## src/rtl/clk_health_fsm_if.sv

```systemverilog
// ---------------------------------------------------------------------------
// clk_health_fsm_if
// Bundles one clock-monitor channel's measurement stream, the programmable
// qualification settings and the resulting health status/alarms.
//   master : drives measurement + configuration, observes status/alarms
//   slave  : the health FSM (consumes measurement, produces status/alarms)
// Signals
//   rate, rate_valid, locked       measurement stream from the monitor
//   rate_min, rate_max             inclusive good window
//   n_bad, n_good                  debounce thresholds (0 behaves as 1)
//   alarm_clear                    clears alarm_sticky and bad_events
//   status, alarm, alarm_sticky,
//   bad_events, stale              health outputs
// ---------------------------------------------------------------------------
interface clk_health_fsm_if #(
  parameter int RATE_W = 24,
  parameter int CNT_W  = 4
);
  logic [RATE_W-1:0] rate;
  logic              rate_valid;
  logic              locked;
  logic [RATE_W-1:0] rate_min;
  logic [RATE_W-1:0] rate_max;
  logic [CNT_W-1:0]  n_bad;
  logic [CNT_W-1:0]  n_good;
  logic              alarm_clear;
  logic [2:0]        status;
  logic              alarm;
  logic              alarm_sticky;
  logic [15:0]       bad_events;
  logic              stale;

  modport master (
    output rate, rate_valid, locked, rate_min, rate_max, n_bad, n_good, alarm_clear,
    input  status, alarm, alarm_sticky, bad_events, stale
  );

  modport slave (
    input  rate, rate_valid, locked, rate_min, rate_max, n_bad, n_good, alarm_clear,
    output status, alarm, alarm_sticky, bad_events, stale
  );
endinterface

```

## src/rtl/clk_health_fsm.sv

```systemverilog
// ---------------------------------------------------------------------------
// clk_health_fsm
// Qualifies each rate measurement of one monitored clock against a window,
// debounces good/bad verdicts, detects a stale measurement stream and
// produces live and sticky alarms. Everything runs in the clk_ref domain.
// Ports
//   clk_ref : reference clock
//   reset   : asynchronous, active-high reset
//   mon     : clk_health_fsm_if.slave (measurement/config in, status out)
// Status encoding: 0 INIT, 1 OK, 2 SUSPECT, 3 FAIL, 4 RECOVER
// ---------------------------------------------------------------------------
module clk_health_fsm #(
  parameter int RATE_W      = 24,
  parameter int CNT_W       = 4,
  parameter int TIMEOUT_CYC = 150000000,
  parameter int TO_W        = 28
) (
  input  logic             clk_ref,
  input  logic             reset,
  clk_health_fsm_if.slave  mon
);

  typedef enum logic [2:0] {
    ST_INIT    = 3'd0,
    ST_OK      = 3'd1,
    ST_SUSPECT = 3'd2,
    ST_FAIL    = 3'd3,
    ST_RECOVER = 3'd4
  } state_e;

  localparam logic [CNT_W-1:0] CNT_ZERO = {CNT_W{1'b0}};
  localparam logic [CNT_W-1:0] CNT_ONE  = {{(CNT_W-1){1'b0}}, 1'b1};
  localparam logic [TO_W-1:0]  TO_ONE   = {{(TO_W-1){1'b0}}, 1'b1};
  localparam logic [TO_W-1:0]  TO_LIMIT = TO_W'(TIMEOUT_CYC);
  localparam logic [TO_W-1:0]  TO_LAST  = TO_W'(TIMEOUT_CYC - 1);

  // A programmed threshold of zero behaves like one.
  function automatic logic [CNT_W-1:0] at_least_one(input logic [CNT_W-1:0] n);
    if (n == CNT_ZERO) begin
      at_least_one = CNT_ONE;
    end else begin
      at_least_one = n;
    end
  endfunction

  state_e             state_q, state_d;
  logic [CNT_W-1:0]   cnt_q, cnt_d;
  logic [TO_W-1:0]    to_q, to_d;
  logic               alarm_q, alarm_d;
  logic               sticky_q, sticky_d;
  logic [15:0]        bad_q, bad_d;
  logic               stale_q, stale_d;

  logic               sample_good_s;
  logic               sample_bad_s;
  logic               timeout_hit_s;
  logic [CNT_W-1:0]   nb_s, ng_s;
  logic [CNT_W:0]     cnt_inc_s;
  logic               reach_nb_s, reach_ng_s;

  assign sample_good_s = mon.locked && (mon.rate >= mon.rate_min) && (mon.rate <= mon.rate_max);
  assign sample_bad_s  = mon.rate_valid && !sample_good_s;
  // Fires only on the cycle the counter reaches the limit, i.e. once per gap.
  assign timeout_hit_s = !mon.rate_valid && (to_q == TO_LAST);
  assign nb_s          = at_least_one(mon.n_bad);
  assign ng_s          = at_least_one(mon.n_good);
  assign cnt_inc_s     = {1'b0, cnt_q} + {{CNT_W{1'b0}}, 1'b1};
  // ">=" so a threshold lowered below the running count trips on the next sample.
  assign reach_nb_s    = cnt_inc_s >= {1'b0, nb_s};
  assign reach_ng_s    = cnt_inc_s >= {1'b0, ng_s};

  // State and debounce counter registers.
  always_ff @(posedge clk_ref or posedge reset) begin
    if (reset) begin
      state_q <= ST_INIT;
      cnt_q   <= CNT_ZERO;
    end else begin
      state_q <= state_d;
      cnt_q   <= cnt_d;
    end
  end

  // Next-state logic: lock loss and timeout override the sample-driven table.
  always_comb begin
    state_d = state_q;
    cnt_d   = cnt_q;
    if (!mon.locked || timeout_hit_s) begin
      state_d = ST_FAIL;
      cnt_d   = CNT_ZERO;
    end else if (mon.rate_valid) begin
      case (state_q)
        ST_INIT, ST_OK: begin
          if (sample_good_s) begin
            state_d = ST_OK;
            cnt_d   = CNT_ZERO;
          end else begin
            cnt_d   = CNT_ONE;
            state_d = (nb_s == CNT_ONE) ? ST_FAIL : ST_SUSPECT;
          end
        end
        ST_SUSPECT: begin
          if (sample_good_s) begin
            state_d = ST_OK;
            cnt_d   = CNT_ZERO;
          end else if (reach_nb_s) begin
            state_d = ST_FAIL;
            cnt_d   = CNT_ZERO;
          end else begin
            state_d = ST_SUSPECT;
            cnt_d   = cnt_inc_s[CNT_W-1:0];
          end
        end
        ST_FAIL: begin
          if (!sample_good_s) begin
            state_d = ST_FAIL;
            cnt_d   = CNT_ZERO;
          end else if (ng_s == CNT_ONE) begin
            state_d = ST_OK;
            cnt_d   = CNT_ZERO;
          end else begin
            state_d = ST_RECOVER;
            cnt_d   = CNT_ONE;
          end
        end
        ST_RECOVER: begin
          if (!sample_good_s) begin
            state_d = ST_FAIL;
            cnt_d   = CNT_ZERO;
          end else if (reach_ng_s) begin
            state_d = ST_OK;
            cnt_d   = CNT_ZERO;
          end else begin
            state_d = ST_RECOVER;
            cnt_d   = cnt_inc_s[CNT_W-1:0];
          end
        end
        default: begin
          state_d = ST_INIT;
          cnt_d   = CNT_ZERO;
        end
      endcase
    end else begin
      state_d = state_q;
      cnt_d   = cnt_q;
    end
  end

  // Output next-values: timeout counter, stale flag, alarms, bad-sample count.
  always_comb begin
    to_d     = to_q;
    stale_d  = stale_q;
    alarm_d  = (state_d == ST_FAIL);
    sticky_d = sticky_q;
    bad_d    = bad_q;

    if (mon.rate_valid) begin
      to_d    = {TO_W{1'b0}};
      stale_d = 1'b0;
    end else if (to_q != TO_LIMIT) begin
      to_d    = to_q + TO_ONE;
      stale_d = timeout_hit_s ? 1'b1 : stale_q;
    end else begin
      to_d    = to_q;
      stale_d = stale_q;
    end

    // Set wins over clear so a FAIL entry is never lost.
    if ((state_d == ST_FAIL) && (state_q != ST_FAIL)) begin
      sticky_d = 1'b1;
    end else if (mon.alarm_clear) begin
      sticky_d = 1'b0;
    end else begin
      sticky_d = sticky_q;
    end

    if (mon.alarm_clear) begin
      bad_d = sample_bad_s ? 16'd1 : 16'd0;
    end else if (sample_bad_s && (bad_q != 16'hFFFF)) begin
      bad_d = bad_q + 16'd1;
    end else begin
      bad_d = bad_q;
    end
  end

  // Output registers.
  always_ff @(posedge clk_ref or posedge reset) begin
    if (reset) begin
      to_q     <= {TO_W{1'b0}};
      stale_q  <= 1'b0;
      alarm_q  <= 1'b0;
      sticky_q <= 1'b0;
      bad_q    <= 16'd0;
    end else begin
      to_q     <= to_d;
      stale_q  <= stale_d;
      alarm_q  <= alarm_d;
      sticky_q <= sticky_d;
      bad_q    <= bad_d;
    end
  end

  assign mon.status       = state_q;
  assign mon.alarm        = alarm_q;
  assign mon.alarm_sticky = sticky_q;
  assign mon.bad_events   = bad_q;
  assign mon.stale        = stale_q;

endmodule

```

## src/flat_wrapper.sv

```systemverilog
// flat-port wrapper written by rule: the top's interface ports become plain ports
module clk_health_fsm_flat 
#(
  parameter int RATE_W      = 24,
  parameter int CNT_W       = 4,
  parameter int TIMEOUT_CYC = 150000000,
  parameter int TO_W        = 28
)
  (clk_ref, reset, mon_rate, mon_rate_valid, mon_locked, mon_rate_min, mon_rate_max, mon_n_bad, mon_n_good, mon_alarm_clear, mon_status, mon_alarm, mon_alarm_sticky, mon_bad_events, mon_stale);
  clk_health_fsm_if #(.RATE_W(RATE_W), .CNT_W(CNT_W)) mon_i ();
  input  logic clk_ref;
  input  logic reset;
  input wire logic [$bits(mon_i.rate)-1:0] mon_rate;
  input wire logic [$bits(mon_i.rate_valid)-1:0] mon_rate_valid;
  input wire logic [$bits(mon_i.locked)-1:0] mon_locked;
  input wire logic [$bits(mon_i.rate_min)-1:0] mon_rate_min;
  input wire logic [$bits(mon_i.rate_max)-1:0] mon_rate_max;
  input wire logic [$bits(mon_i.n_bad)-1:0] mon_n_bad;
  input wire logic [$bits(mon_i.n_good)-1:0] mon_n_good;
  input wire logic [$bits(mon_i.alarm_clear)-1:0] mon_alarm_clear;
  output wire logic [$bits(mon_i.status)-1:0] mon_status;
  output wire logic [$bits(mon_i.alarm)-1:0] mon_alarm;
  output wire logic [$bits(mon_i.alarm_sticky)-1:0] mon_alarm_sticky;
  output wire logic [$bits(mon_i.bad_events)-1:0] mon_bad_events;
  output wire logic [$bits(mon_i.stale)-1:0] mon_stale;
  assign mon_i.rate = mon_rate;
  assign mon_i.rate_valid = mon_rate_valid;
  assign mon_i.locked = mon_locked;
  assign mon_i.rate_min = mon_rate_min;
  assign mon_i.rate_max = mon_rate_max;
  assign mon_i.n_bad = mon_n_bad;
  assign mon_i.n_good = mon_n_good;
  assign mon_i.alarm_clear = mon_alarm_clear;
  assign mon_status = mon_i.status;
  assign mon_alarm = mon_i.alarm;
  assign mon_alarm_sticky = mon_i.alarm_sticky;
  assign mon_bad_events = mon_i.bad_events;
  assign mon_stale = mon_i.stale;
  clk_health_fsm #(.RATE_W(RATE_W), .CNT_W(CNT_W), .TIMEOUT_CYC(TIMEOUT_CYC), .TO_W(TO_W)) u_core (.clk_ref(clk_ref), .reset(reset), .mon(mon_i));
endmodule
```

## config.mk

```make
export PLATFORM = ihp-sg13g2
export DESIGN_NAME = clk_health_fsm_flat
export DESIGN_NICKNAME = d
export VERILOG_FILES = /design/src/rtl/clk_health_fsm_if.sv /design/src/rtl/clk_health_fsm.sv /design/src/flat_wrapper.sv
export SDC_FILE = /design/constraint.sdc
export NUM_CORES = 1
export LEC_CHECK = 0
export BUFFER_PORTS_ARGS = -buffer_cell sg13g2_buf_2
export CAP_MARGIN = 10
export CORE_ASPECT_RATIO = 0.5
export CORE_MARGIN = 22
export CORE_UTILIZATION = 30
export CTS_CLUSTER_DIAMETER = 200
export DETAILED_ROUTE_END_ITERATION = 10
export GPL_TIMING_DRIVEN = 0
export SLEW_MARGIN = 20
export SYNTH_ARGS = -nofsm -noshare
export SYNTH_HDL_FRONTEND = slang
export SYNTH_SLANG_ARGS = --single-unit
export TNS_END_PERCENT = 5
```

## constraint.sdc

```tcl
create_clock -name clk_ref -period 2.05 [get_ports clk_ref]
set_input_delay 0.41 -clock clk_ref [delete_from_list [all_inputs] [get_ports clk_ref]]
set_output_delay 0.41 -clock clk_ref [all_outputs]
set_load 0.03 [all_outputs]
```

==> flow_summary_export.csv, run 1 <==
group,metric,value,unit
outcome,status,"completed",
power,seq_power_share,0.599,
setup_path,cp-startpoint,"mon_rate[15]",
setup_path,path_max_fanout,5,
global_routing,grt_max_degree,9,
setup_path,path_cells,"buf_16 > nor2b_2 > nor4_2 > nand4_1 > nor4_2 > and2_1 > nand4_1 > a21oi_2 > buf_2 > mux2_2 > buf_1 > nand3_1 > a22oi_1",
floorplan,fp.dieW,266.2,um
cells_and_area,nets,774,
power,switchingPower,503.4,uW
synth,synth-seq-area-share,0.3572,
route,drt_pass1_iterations,4,
cells_and_area,fin_util,0.3667,
timing,timing.final.crit_period,2.047,ns
synth,yosysTopAreaCellShare,0.3572,
setup_path,worstSetupPathType,"in -> reg",
synth,synth.avg_cell_area,13.66,um^2
power,cellInternalPower,1.981,mW
synth,ys_ff_latch,54,
global_routing,grt_pass1_wl,26.80,mm
synth,synthFlopType,"dfrbpq_1",
power,p_per_area,278.8,mW/mm^2
timing,finalCritPeriodShare,0.9984,
timing,worst_slew_pin_slew,0.2475,ns
global_routing,overflow,0,
cells_and_area,drive_gt1_frac,0.2017,
setup_path,cp_slowest_cell,"nor4_2",
cells_and_area,nFillCells,1593,
synth,post_synth_instance_area,0.007406,mm^2
floorplan,rows,29,
placed_design,dp_cells,662,
route,vias,4156,
timing,fmax,488.6,MHz
clock_tree,cts_buffers,9,
clock_tree,cts_hold_buffers,0,
floorplan,ios,107,
route,drc,0,
timing,fin_setup_tns,0,ns
floorplan,n_tap_cell,0,
clock_tree,cts_tree,"done",
setup_path,r2r-start,"u_core.to_q[0]",
global_routing,grt_util_all_layers,0.05580,
clock_tree,clkLatencyLatePin,0.18,ns
placed_design,dp_hpwl,14.22,mm
run,drv_cap,0,
timing,hold_violations,0,
synth,yosys.area.top_type,"dfrbpq_1",
placed_design,gp_routability_congestion,0.5046,
route,drt-metal2-wl,10.29,mm
synth,ys_types,34,
clock_tree,htreeDepth,3,
synth,synth.area.top_cells,"dfrbpq_1 36%, nor2_1 5.8%, xor2_1 5.5%",
clock_tree,cts_root_buf,"buf_8",
clock_tree,cts_buffer_depth,2,
floorplan,core,0.02431,mm^2
cells_and_area,area_growth,20.36,%
power,combPwrFrac,0.164,
synth,synth_cells,542,
timing,setup_viol,0,
synth,synth.net_count,627,
timing,drv_fanout,0,
power,irDropWorstVdd,5.691,mV
route,ant_nets,0,
timing,slew_violations,0,
cells_and_area,final-seq-area,0.002647,mm^2
placed_design,port_buffers,101,
setup_path,crit_path_end_kind,"flop",
setup_path,path_buf_inv,3,
setup_path,cp_top_family,"simple AND/OR/NAND/NOR gates",
clock_tree,clock-sinks,54,
timing,rsz0062_at_grt,"true",
route,dr_wl_metal4,704,um
timing,whs,0.3112,ns
floorplan,dieArea,0.04129,mm^2
cells_and_area,insertedDiodeCount,0,
power,power_switching_share,0.2026,
route,drt_iter0_markers,208,
global_routing,first_global_vias,4156,
cells_and_area,multi_input_area,0.004345,mm^2
synth,yosysWarningCount,1,
power,p_leak,998.5,nW
route,wire_per_inst,25.36,um
setup_path,required,2.10,ns
floorplan,die_h,155.1,um
route,wl_metal3,6.479,mm
route,wl,17.47,mm
global_routing,antenna_found_initial,0,
setup_path,cp.arrival,2.10,ns
setup_path,cpPeakStageDelay,0.24,ns
worst_hold_path,hp-start,"u_core.mon.stale",
setup_path,crit_path_start_kind,"input pin",
floorplan,start_util,0.3047,
worst_hold_path,hp-class,"reg -> reg",
timing,relSlewSlack,0.9013,
route,routed_via_density,6.032,
clock_tree,clkSlewWorstSetupHoldPaths,0.03,ns
timing,fin_skew,0.005611,ns
cells_and_area,layout.cells.non_filler,689,
route,routed.top_layer,"Metal4",
power,clkPwrFrac,0.237,
power,finalPower,2.485,mW
==> cells in the final DEF, fill, tap and decap left out, types with 2 or more instances in the layout <==
master,n
nor4_1,12
a22oi_1,9
nand2b_1,34
and2_1,20
o21ai_1,26
nor2_1,58
buf_8,12
nor4_2,5
nand2_1,34
xnor2_1,24
dfrbpq_1,53
a21oi_1,19
or3_1,3
nand3_1,26
mux2_1,2
nor2b_1,24
buf_4,4
nor3_2,2
inv_1,50
a21oi_2,2
nand2_2,2
buf_1,44
a221oi_1,22
nor2b_2,3
a21o_1,9
nand3b_1,3
buf_2,104
or2_1,3
and3_1,4
xor2_1,28
nand4_1,18
and4_1,4
nor3_1,21
==> state kept, by name, indices dropped and copies added (netlist names) <==
name                     count
u_core.mon.alarm_sticky      1
u_core.mon.bad_events       16
u_core.mon.stale             1
u_core.cnt_q                 4
u_core.to_q                 28
u_core.mon.status            3
u_core.mon.alarm             1
==> synth_stat cells, drive strengths merged (20+ instances only) <==
cell type / n
and2: 20
dfrbpq: 54
xnor2: 24
buf: 20
nand2b: 34
inv: 48
nand2: 36
xor2: 28
nor3: 23
a21oi: 21
nand3: 26
nor2b: 27
a221oi: 22
o21ai: 26
nor2: 59
==> path summary, 6_finish.rpt <==
path	cells past startpoint	slack, ns	to
hold reg to reg	2	0.31	u_core.mon.stale
setup reg to reg	13	0.05	u_core.to_q[27]
min in group asynchronous	3	0.58	u_core.to_q[9]
max in group asynchronous	5	0.91	u_core.mon.bad_events[7]
setup / recovery	13	0.003	u_core.cnt_q[2]
hold / removal	2	0.31	u_core.mon.stale
==> layer usage <==
| layer | global-route usage | up-vias |
|---|---|---|
| Metal2 | 0.1546 | 1874 |
| Metal5 | 0 | - |
| Metal4 | 0.003530 | 0 |
| Metal3 | 0.07477 | 81 |
| Metal1 | - | 2201 |
==> layout make-up <==
| type | instances | area share |
|---|---|---|
| buffer | 20 | 0.02687 |
| sequential | 54 | 0.2970 |
| inverter | 48 | 0.02931 |
| multi-input combinational | 420 | 0.4875 |
| timing repair buffer | 136 | 0.1343 |
| clock inverter | 2 | 0.001221 |
| clock buffer | 9 | 0.02381 |
==> power by group through the flow <==
| stage | Clock, mW | Combinational (mW) | Sequential [mW] |
|---|---|---|---|
| 6_report | 0.588 | 0.409 | 1.49 |
| 5_1_grt | 0.631 | 0.450 | 1.49 |
| 4_1_cts | 0.600 | 0.399 | 1.49 |
| 3_5_place_dp | 0 | 0.395 | 1.50 |
| 3_3_place_gp | 0 | 0.375 | 1.51 |
| 2_1_floorplan | 0 | 0.226 | 1.52 |
==> worst min-delay path, delay by kind of cell, from the launching register on <==
kind | cells | cell delay [ns]
DFF | 1 | 0.19
AOI/OAI and AO/OA | 1 | 0.05
buffers and inverters | 1 | 0.04
==> what timing repair did <==
action                     4_1_cts  5_1_grt
pin swaps                        5       16
gates resized for setup          3       14
setup buffers                    9        7
setup endpoints to repair       16       21
==> logic make-up after synthesis <==
logic type | share of synthesized area
flops | 0.3572
simple gates | 0.3386
compound gates | 0.1300
mux | 0.007595
buf+inv | 0.06468
xor+xnor | 0.1019
==> metrics by stage <==
step	cell area, um^2	setup slack (ns)
2_1_floorplan	7406	0.02892
3_3_place_gp	8323	-0.2664
3_5_place_dp	8461	-0.3334
4_1_cts	8765	0.01222
5_1_grt	8914	-0.1113
6_report	8914	0.003291
No activity file was read; power rests on OpenSTA's default activity.
==> run 2, diff against run 1 <==
--- a/config.mk
+++ b/config.mk
@@ -13,6 +13,7 @@
 export CTS_CLUSTER_DIAMETER = 200
 export DETAILED_ROUTE_END_ITERATION = 10
 export GPL_TIMING_DRIVEN = 0
+export MAX_ROUTING_LAYER = Metal4
 export SLEW_MARGIN = 20
 export SYNTH_ARGS = -nofsm -noshare
 export SYNTH_HDL_FRONTEND = slang
==> flow_summary_export.csv, run 2 (synthesis results as in run 1) <==
group,metric,value,unit
placed_design,gp_routability_congestion,0.6246,
timing,rsz0062_at_grt,"true",
cells_and_area,max_flop_register,"u_core.to_q",
floorplan,die_h,155.1,um
cells_and_area,layout_common_cells,"104 x buf_2, 58 x nor2_1, 53 x dfrbpq_1, 50 x inv_1, 43 x buf_1",
global_routing,first_global_vias,4193,
run,drv_cap,0,
setup_path,required,2.10,ns
floorplan,fp.dieW,266.2,um
power,p_per_area,279.1,mW/mm^2
global_routing,grt_busiest_layer,"Metal2",
cells_and_area,final-seq-area,0.002647,mm^2
timing,drv_fanout,0,
global_routing,antenna_found_initial,0,
clock_tree,clkLatencyLatePin,0.18,ns
route,drt_iter0_markers,207,
setup_path,reg2regPathDepth,13,
worst_hold_path,hp-start,"u_core.mon.stale",
setup_path,crit_path_end_kind,"flop",
setup_path,cp-startpoint,"mon_rate[15]",
timing,timing.final.crit_period,2.038,ns
setup_path,cp.arrival,2.09,ns
cells_and_area,insertedDiodeCount,0,
timing,finalCritPeriodShare,0.9943,
route,routed_via_density,6.012,
setup_path,crit_path_start_kind,"input pin",
power,seq_power_share,0.599,
global_routing,grt_pass1_wl,26.81,mm
floorplan,dieArea,0.04129,mm^2
cells_and_area,nets,773,
floorplan,rows,29,
timing,fin_skew,0.003619,ns
floorplan,start_util,0.3047,
clock_tree,clock-sinks,54,
global_routing,metal2_usage,0.1538,
power,clkPwrFrac,0.236,
cells_and_area,final_common_cell,"buf_2",
timing,slew_violations,0,
setup_path,worstSetupPathType,"in -> reg",
floorplan,core,0.02431,mm^2
clock_tree,cts_buffers,9,
cells_and_area,design_area,0.008907,mm^2
power,power_switching_share,0.2030,
clock_tree,clkSlewWorstSetupHoldPaths,0.03,ns
setup_path,path_cells,"buf_16 > nor2b_2 > nor4_2 > nand4_1 > nor4_2 > and2_1 > nand4_1 > a21oi_2 > buf_2 > mux2_2 > nand4_1 > a22oi_1",
setup_path,cp_slowest_cell,"nor4_2",
timing,hold_violations,0,
power,switchingPower,504.6,uW
cells_and_area,area_growth,20.26,%
power,p_leak,999.2,nW
clock_tree,cts_root_buf,"buf_8",
setup_path,r2r_setup_slack,0.06,ns
global_routing,overflow,0,
cells_and_area,drive_gt1_frac,0.2020,
global_routing,grt_util_all_layers,0.07728,
power,combPwrFrac,0.164,
timing,worst_slew_pin_slew,0.2517,ns
setup_path,cpMostUsedCell,"nand4_1",
floorplan,ios,107,
timing,setup_viol,0,
outcome,status,"completed",
cells_and_area,largest_register_ff_count,28,
timing,relSlewSlack,0.8996,
worst_hold_path,min_path_cells,2,
floorplan,n_tap_cell,0,
worst_hold_path,whs_endpoint,"u_core.mon.stale",
cells_and_area,multi_input_area,0.004345,mm^2
route,vias,4136,
setup_path,r2r-end,"u_core.to_q[27]",
placed_design,dpl_cell_area,0.008461,mm^2
cells_and_area,nFillCells,1592,
worst_hold_path,hp-class,"reg -> reg",
clock_tree,cts_hold_buffers,0,
route,wl,17.45,mm
route,ant_nets,0,
global_routing,grt_util_metal4,0.003530,
power,finalPower,2.486,mW
global_routing,metal3_usage,0.07510,
clock_tree,cts_buffer_depth,2,
setup_path,cpPeakStageDelay,0.24,ns
setup_path,r2r-start,"u_core.to_q[0]",
power,cellInternalPower,1.980,mW
route,wire_per_inst,25.36,um
power,irDropWorstVdd,5.660,mV
route,drt_pass1_iterations,4,
timing,fmax,490.6,MHz
placed_design,port_buffers,101,
placed_design,dp_hpwl,14.22,mm
route,drc,0,
setup_path,path_max_fanout,5,
clock_tree,htreeDepth,3,
clock_tree,cts_tree,"done",
global_routing,grt_max_degree,9,
[run 2: cell count changes in the layout (fill, tap and decap cells not counted)]
cell / previous run / this run
buf_1: 44 / 43
[run 2: stage by stage]
step / util / setup TNS, ns / cells / hold slack [ns] / setup slack (ns)
6_report: 0.3664 / 0 / 688 / 0.3056 / 0.01172
5_1_grt: 0.3664 / -1.477 / 688 / 0.3305 / -0.1141
4_1_cts: 0.3606 / 0 / 682 / 0.3095 / 0.01222
3_5_place_dp: 0.3480 / -5.401 / 662 / 0.3007 / -0.3334
3_3_place_gp: 0.3424 / -3.544 / 643 / 0.2963 / -0.2664
2_1_floorplan: - / 0 / 542 / 0.2984 / 0.02892
[run 2: per-layer routing]
metal   vias up  wire length [um]  part of all wire
Metal5        -                 0                 0
Metal4        0               490             0.028
Metal3       86              6457              0.37
Metal2     1852             10500              0.60
Metal1     2198                 -                 -
[run 2: repair_timing]
action                                  4_1_cts  5_1_grt
gates resized for setup                       3       14
endpoints found under the setup margin       16       20
pin swaps                                     5       15
setup buffers                                 9        6
[run 2: power by group through the flow]
stage,sequential (mW),clock (mW),combinational (mW)
after floorplan,1.52,0,0.226
after CTS,1.49,0.600,0.399
after detailed placement,1.50,0,0.395
after global routing,1.49,0.628,0.449
after global placement,1.51,0,0.375
final,1.49,0.588,0.409
[run 2: critical path, delay by kind of cell]
| family | cells | cell delay [ns] |
|---|---|---|
| muxes | 1 | 0.15 |
| and+or+nand+nor | 7 | 1.07 |
| AOI/OAI and AO/OA | 2 | 0.27 |
| buffers and inverters | 2 | 0.19 |
[run 2: layout make-up]
cell class / instances / area share
Buffer: 20 / 0.02689
Sequential cell: 54 / 0.2972
Multi-Input combinational cell: 420 / 0.4879
Inverter: 48 / 0.02933
Timing Repair Buffer: 135 / 0.1336
Clock buffer: 9 / 0.02383
Clock inverter: 2 / 0.001222
[run 2: how the worst max path moves through the flow]
stage	end	slack, ns	cells after the start
final	u_core.cnt_q[2]	0.01	12
after global routing	u_core.cnt_q[2]	-0.11	12
after CTS	u_core.mon.bad_events[12]	0.01	16
after detailed placement	u_core.mon.bad_events[12]	-0.33	13
after global placement	u_core.mon.alarm_sticky	-0.27	11
after floorplan	u_core.mon.alarm_sticky	0.03	11
==> run 3, diff against run 2 <==
--- a/config.mk
+++ b/config.mk
@@ -14,6 +14,7 @@
 export DETAILED_ROUTE_END_ITERATION = 10
 export GPL_TIMING_DRIVEN = 0
 export MAX_ROUTING_LAYER = Metal4
+export SETUP_SLACK_MARGIN = 0.1
 export SLEW_MARGIN = 20
 export SYNTH_ARGS = -nofsm -noshare
 export SYNTH_HDL_FRONTEND = slang
==> constraint.sdc (replaced) <==
create_clock -name clk_ref -period 2.05 [get_ports clk_ref]
set_input_delay 0.41 -clock clk_ref [delete_from_list [all_inputs] [get_ports clk_ref]]
set_output_delay 0.41 -clock clk_ref [all_outputs]
set_load 0.1 [all_outputs]
==> flow_summary_export.csv, run 3 (synthesis results as in run 1) <==
group,metric,value,unit
global_routing,grt_util_all_layers,0.07718,
timing,timing.final.crit_period,2.021,ns
global_routing,antenna_found_initial,0,
route,ant_nets,0,
cells_and_area,layout.cells.non_filler,693,
setup_path,reg2regPathDepth,12,
route,routed_via_density,6.084,
floorplan,dieArea,0.04129,mm^2
timing,hold_violations,0,
cells_and_area,final_common_cell,"buf_2",
setup_path,r2r-start,"u_core.to_q[1]",
clock_tree,cts_buffers,9,
placed_design,dp_cells,662,
clock_tree,cts_hold_buffers,0,
floorplan,n_tap_cell,0,
power,seq_power_share,0.578,
cells_and_area,fin_util,0.3741,
setup_path,required,2.10,ns
global_routing,grt_pass1_wl,27.25,mm
global_routing,grt_max_degree,9,
worst_hold_path,hp-class,"reg -> reg",
clock_tree,cts_tree,"done",
power,switchingPower,557.8,uW
clock_tree,cts_root_buf,"buf_8",
power,combPwrFrac,0.184,
setup_path,r2r-end,"u_core.to_q[27]",
floorplan,die_h,155.1,um
setup_path,worstSetupPathType,"in -> reg",
cells_and_area,design_area,0.009094,mm^2
outcome,status,"completed",
power,clkPwrFrac,0.238,
timing,relSlewSlack,0.9011,
run,drv_cap,0,
route,wl_metal3,6.432,mm
setup_path,cp.arrival,2.07,ns
power,p_leak,994.4,nW
route,drt_iter0_markers,247,
power,power_switching_share,0.2161,
power,finalPower,2.581,mW
clock_tree,cts_buffer_depth,2,
cells_and_area,insertedDiodeCount,0,
cells_and_area,nFillCells,1576,
worst_hold_path,whs_endpoint,"u_core.mon.stale",
cells_and_area,max_flop_register,"u_core.to_q",
clock_tree,htreeDepth,3,
route,drt_pass1_iterations,4,
worst_hold_path,hp-start,"u_core.mon.stale",
timing,finalCritPeriodShare,0.9857,
cells_and_area,drive_gt1_frac,0.2150,
floorplan,ios,107,
route,wl,17.40,mm
setup_path,path_max_fanout,5,
power,irDropWorstVdd,17.66,mV
setup_path,crit_path_end_kind,"flop",
timing,drv_fanout,0,
cells_and_area,layout_common_cells,"103 x buf_2, 57 x nor2_1, 51 x dfrbpq_1, 50 x inv_1, 46 x buf_1",
clock_tree,clock-sinks,54,
placed_design,dpl_cell_area,0.008466,mm^2
clock_tree,clkSlewWorstSetupHoldPaths,0.03,ns
floorplan,rows,29,
timing,worst_slew_pin_slew,0.2479,ns
route,wire_per_inst,25.10,um
worst_hold_path,min_path_cells,2,
floorplan,core,0.02431,mm^2
timing,rsz0062_at_grt,"true",
cells_and_area,largest_register_ff_count,28,
timing,slew_violations,0,
placed_design,dp_hpwl,14.26,mm
clock_tree,clkLatencyLatePin,0.17,ns
route,drt-metal2-wl,10.29,mm
route,vias,4216,
timing,fin_skew,0.005176,ns
placed_design,port_buffers,101,
timing,fmax,494.9,MHz
route,dr_wl_metal4,676,um
route,drc,0,
power,p_per_area,283.8,mW/mm^2
timing,setup_viol,0,
setup_path,crit_path_start_kind,"input pin",
cells_and_area,nets,773,
global_routing,first_global_vias,4297,
setup_path,r2r_setup_slack,0.11,ns
floorplan,start_util,0.3047,
global_routing,overflow,0,
floorplan,fp.dieW,266.2,um
cells_and_area,area_growth,22.78,%
power,cellInternalPower,2.022,mW
placed_design,gp_routability_congestion,0.6223,
run 3: what timing repair did:
item                                    in CTS  in global routing
endpoints found under the setup margin      23                 26
setup buffers                               11                  4
gates resized for setup                     15                 17
pin swaps                                   12                 19
run 3: worst max path at each step:
stage,startpoint,end,slack (ns)
6_report,mon_rate_max[15],u_core.cnt_q[0],0.03
5_1_grt,mon_rate_max[15],u_core.cnt_q[3],-0.15
4_1_cts,mon_rate[15],u_core.cnt_q[3],0.06
3_5_place_dp,mon_rate_max[15],u_core.mon.bad_events[12],-0.31
3_3_place_gp,mon_rate_max[15],u_core.mon.alarm_sticky,-0.23
2_1_floorplan,mon_rate[15],u_core.mon.alarm_sticky,0.07
run 3: layout make-up:
| type | count | area (um^2) | area share |
|---|---|---|---|
| Buffer | 20 | 248.6 | 0.02733 |
| Clock buffer | 14 | 248.6 | 0.02733 |
| Clock inverter | 2 | 10.89 | 0.001197 |
| Inverter | 48 | 261.3 | 0.02873 |
| Multi-Input combinational cell | 420 | 4384 | 0.4820 |
| Sequential cell | 54 | 2651 | 0.2915 |
| Timing Repair Buffer | 135 | 1290 | 0.1419 |
run 3: per-layer routing:
metal | vias up | track usage | share of wire
Metal1 | 2209 | - | -
Metal2 | 1907 | 0.1529 | 0.59
Metal3 | 100 | 0.07710 | 0.37
Metal4 | 0 | 0.001604 | 0.039
Metal5 | - | - | 0
run 3: power groups by stage:
stage          Sequential [mW]  Clock [mW]  Combinational [mW]
2_1_floorplan             1.57           0               0.226
3_3_place_gp              1.51           0               0.426
3_5_place_dp              1.51           0               0.445
4_1_cts                   1.49       0.633               0.459
5_1_grt                   1.49       0.668               0.518
6_report                  1.49       0.615               0.474
run 3: per-stage QoR:
stage	setup slack [ns]	hold WS, ns	setup TNS [ns]
after detailed placement	-0.3136	0.2908	-4.758
after global routing	-0.1527	0.3217	-1.324
after floorplan	0.06760	0.2984	0
after CTS	0.05774	0.2997	0
final	0.02928	0.2929	0
after global placement	-0.2273	0.2831	-2.843
run 3: worst max-delay path: stages:
cell	delay [ns]
buf_16	0.06
nor2b_2	0.09
nor4_2	0.15
nand4_1	0.17
nor4_2	0.22
and2_1	0.12
nand4_1	0.15
a21oi_2	0.18
buf_2	0.13
buf_1	0.07
mux2_1	0.16
and2_1	0.08
o21ai_1	0.07
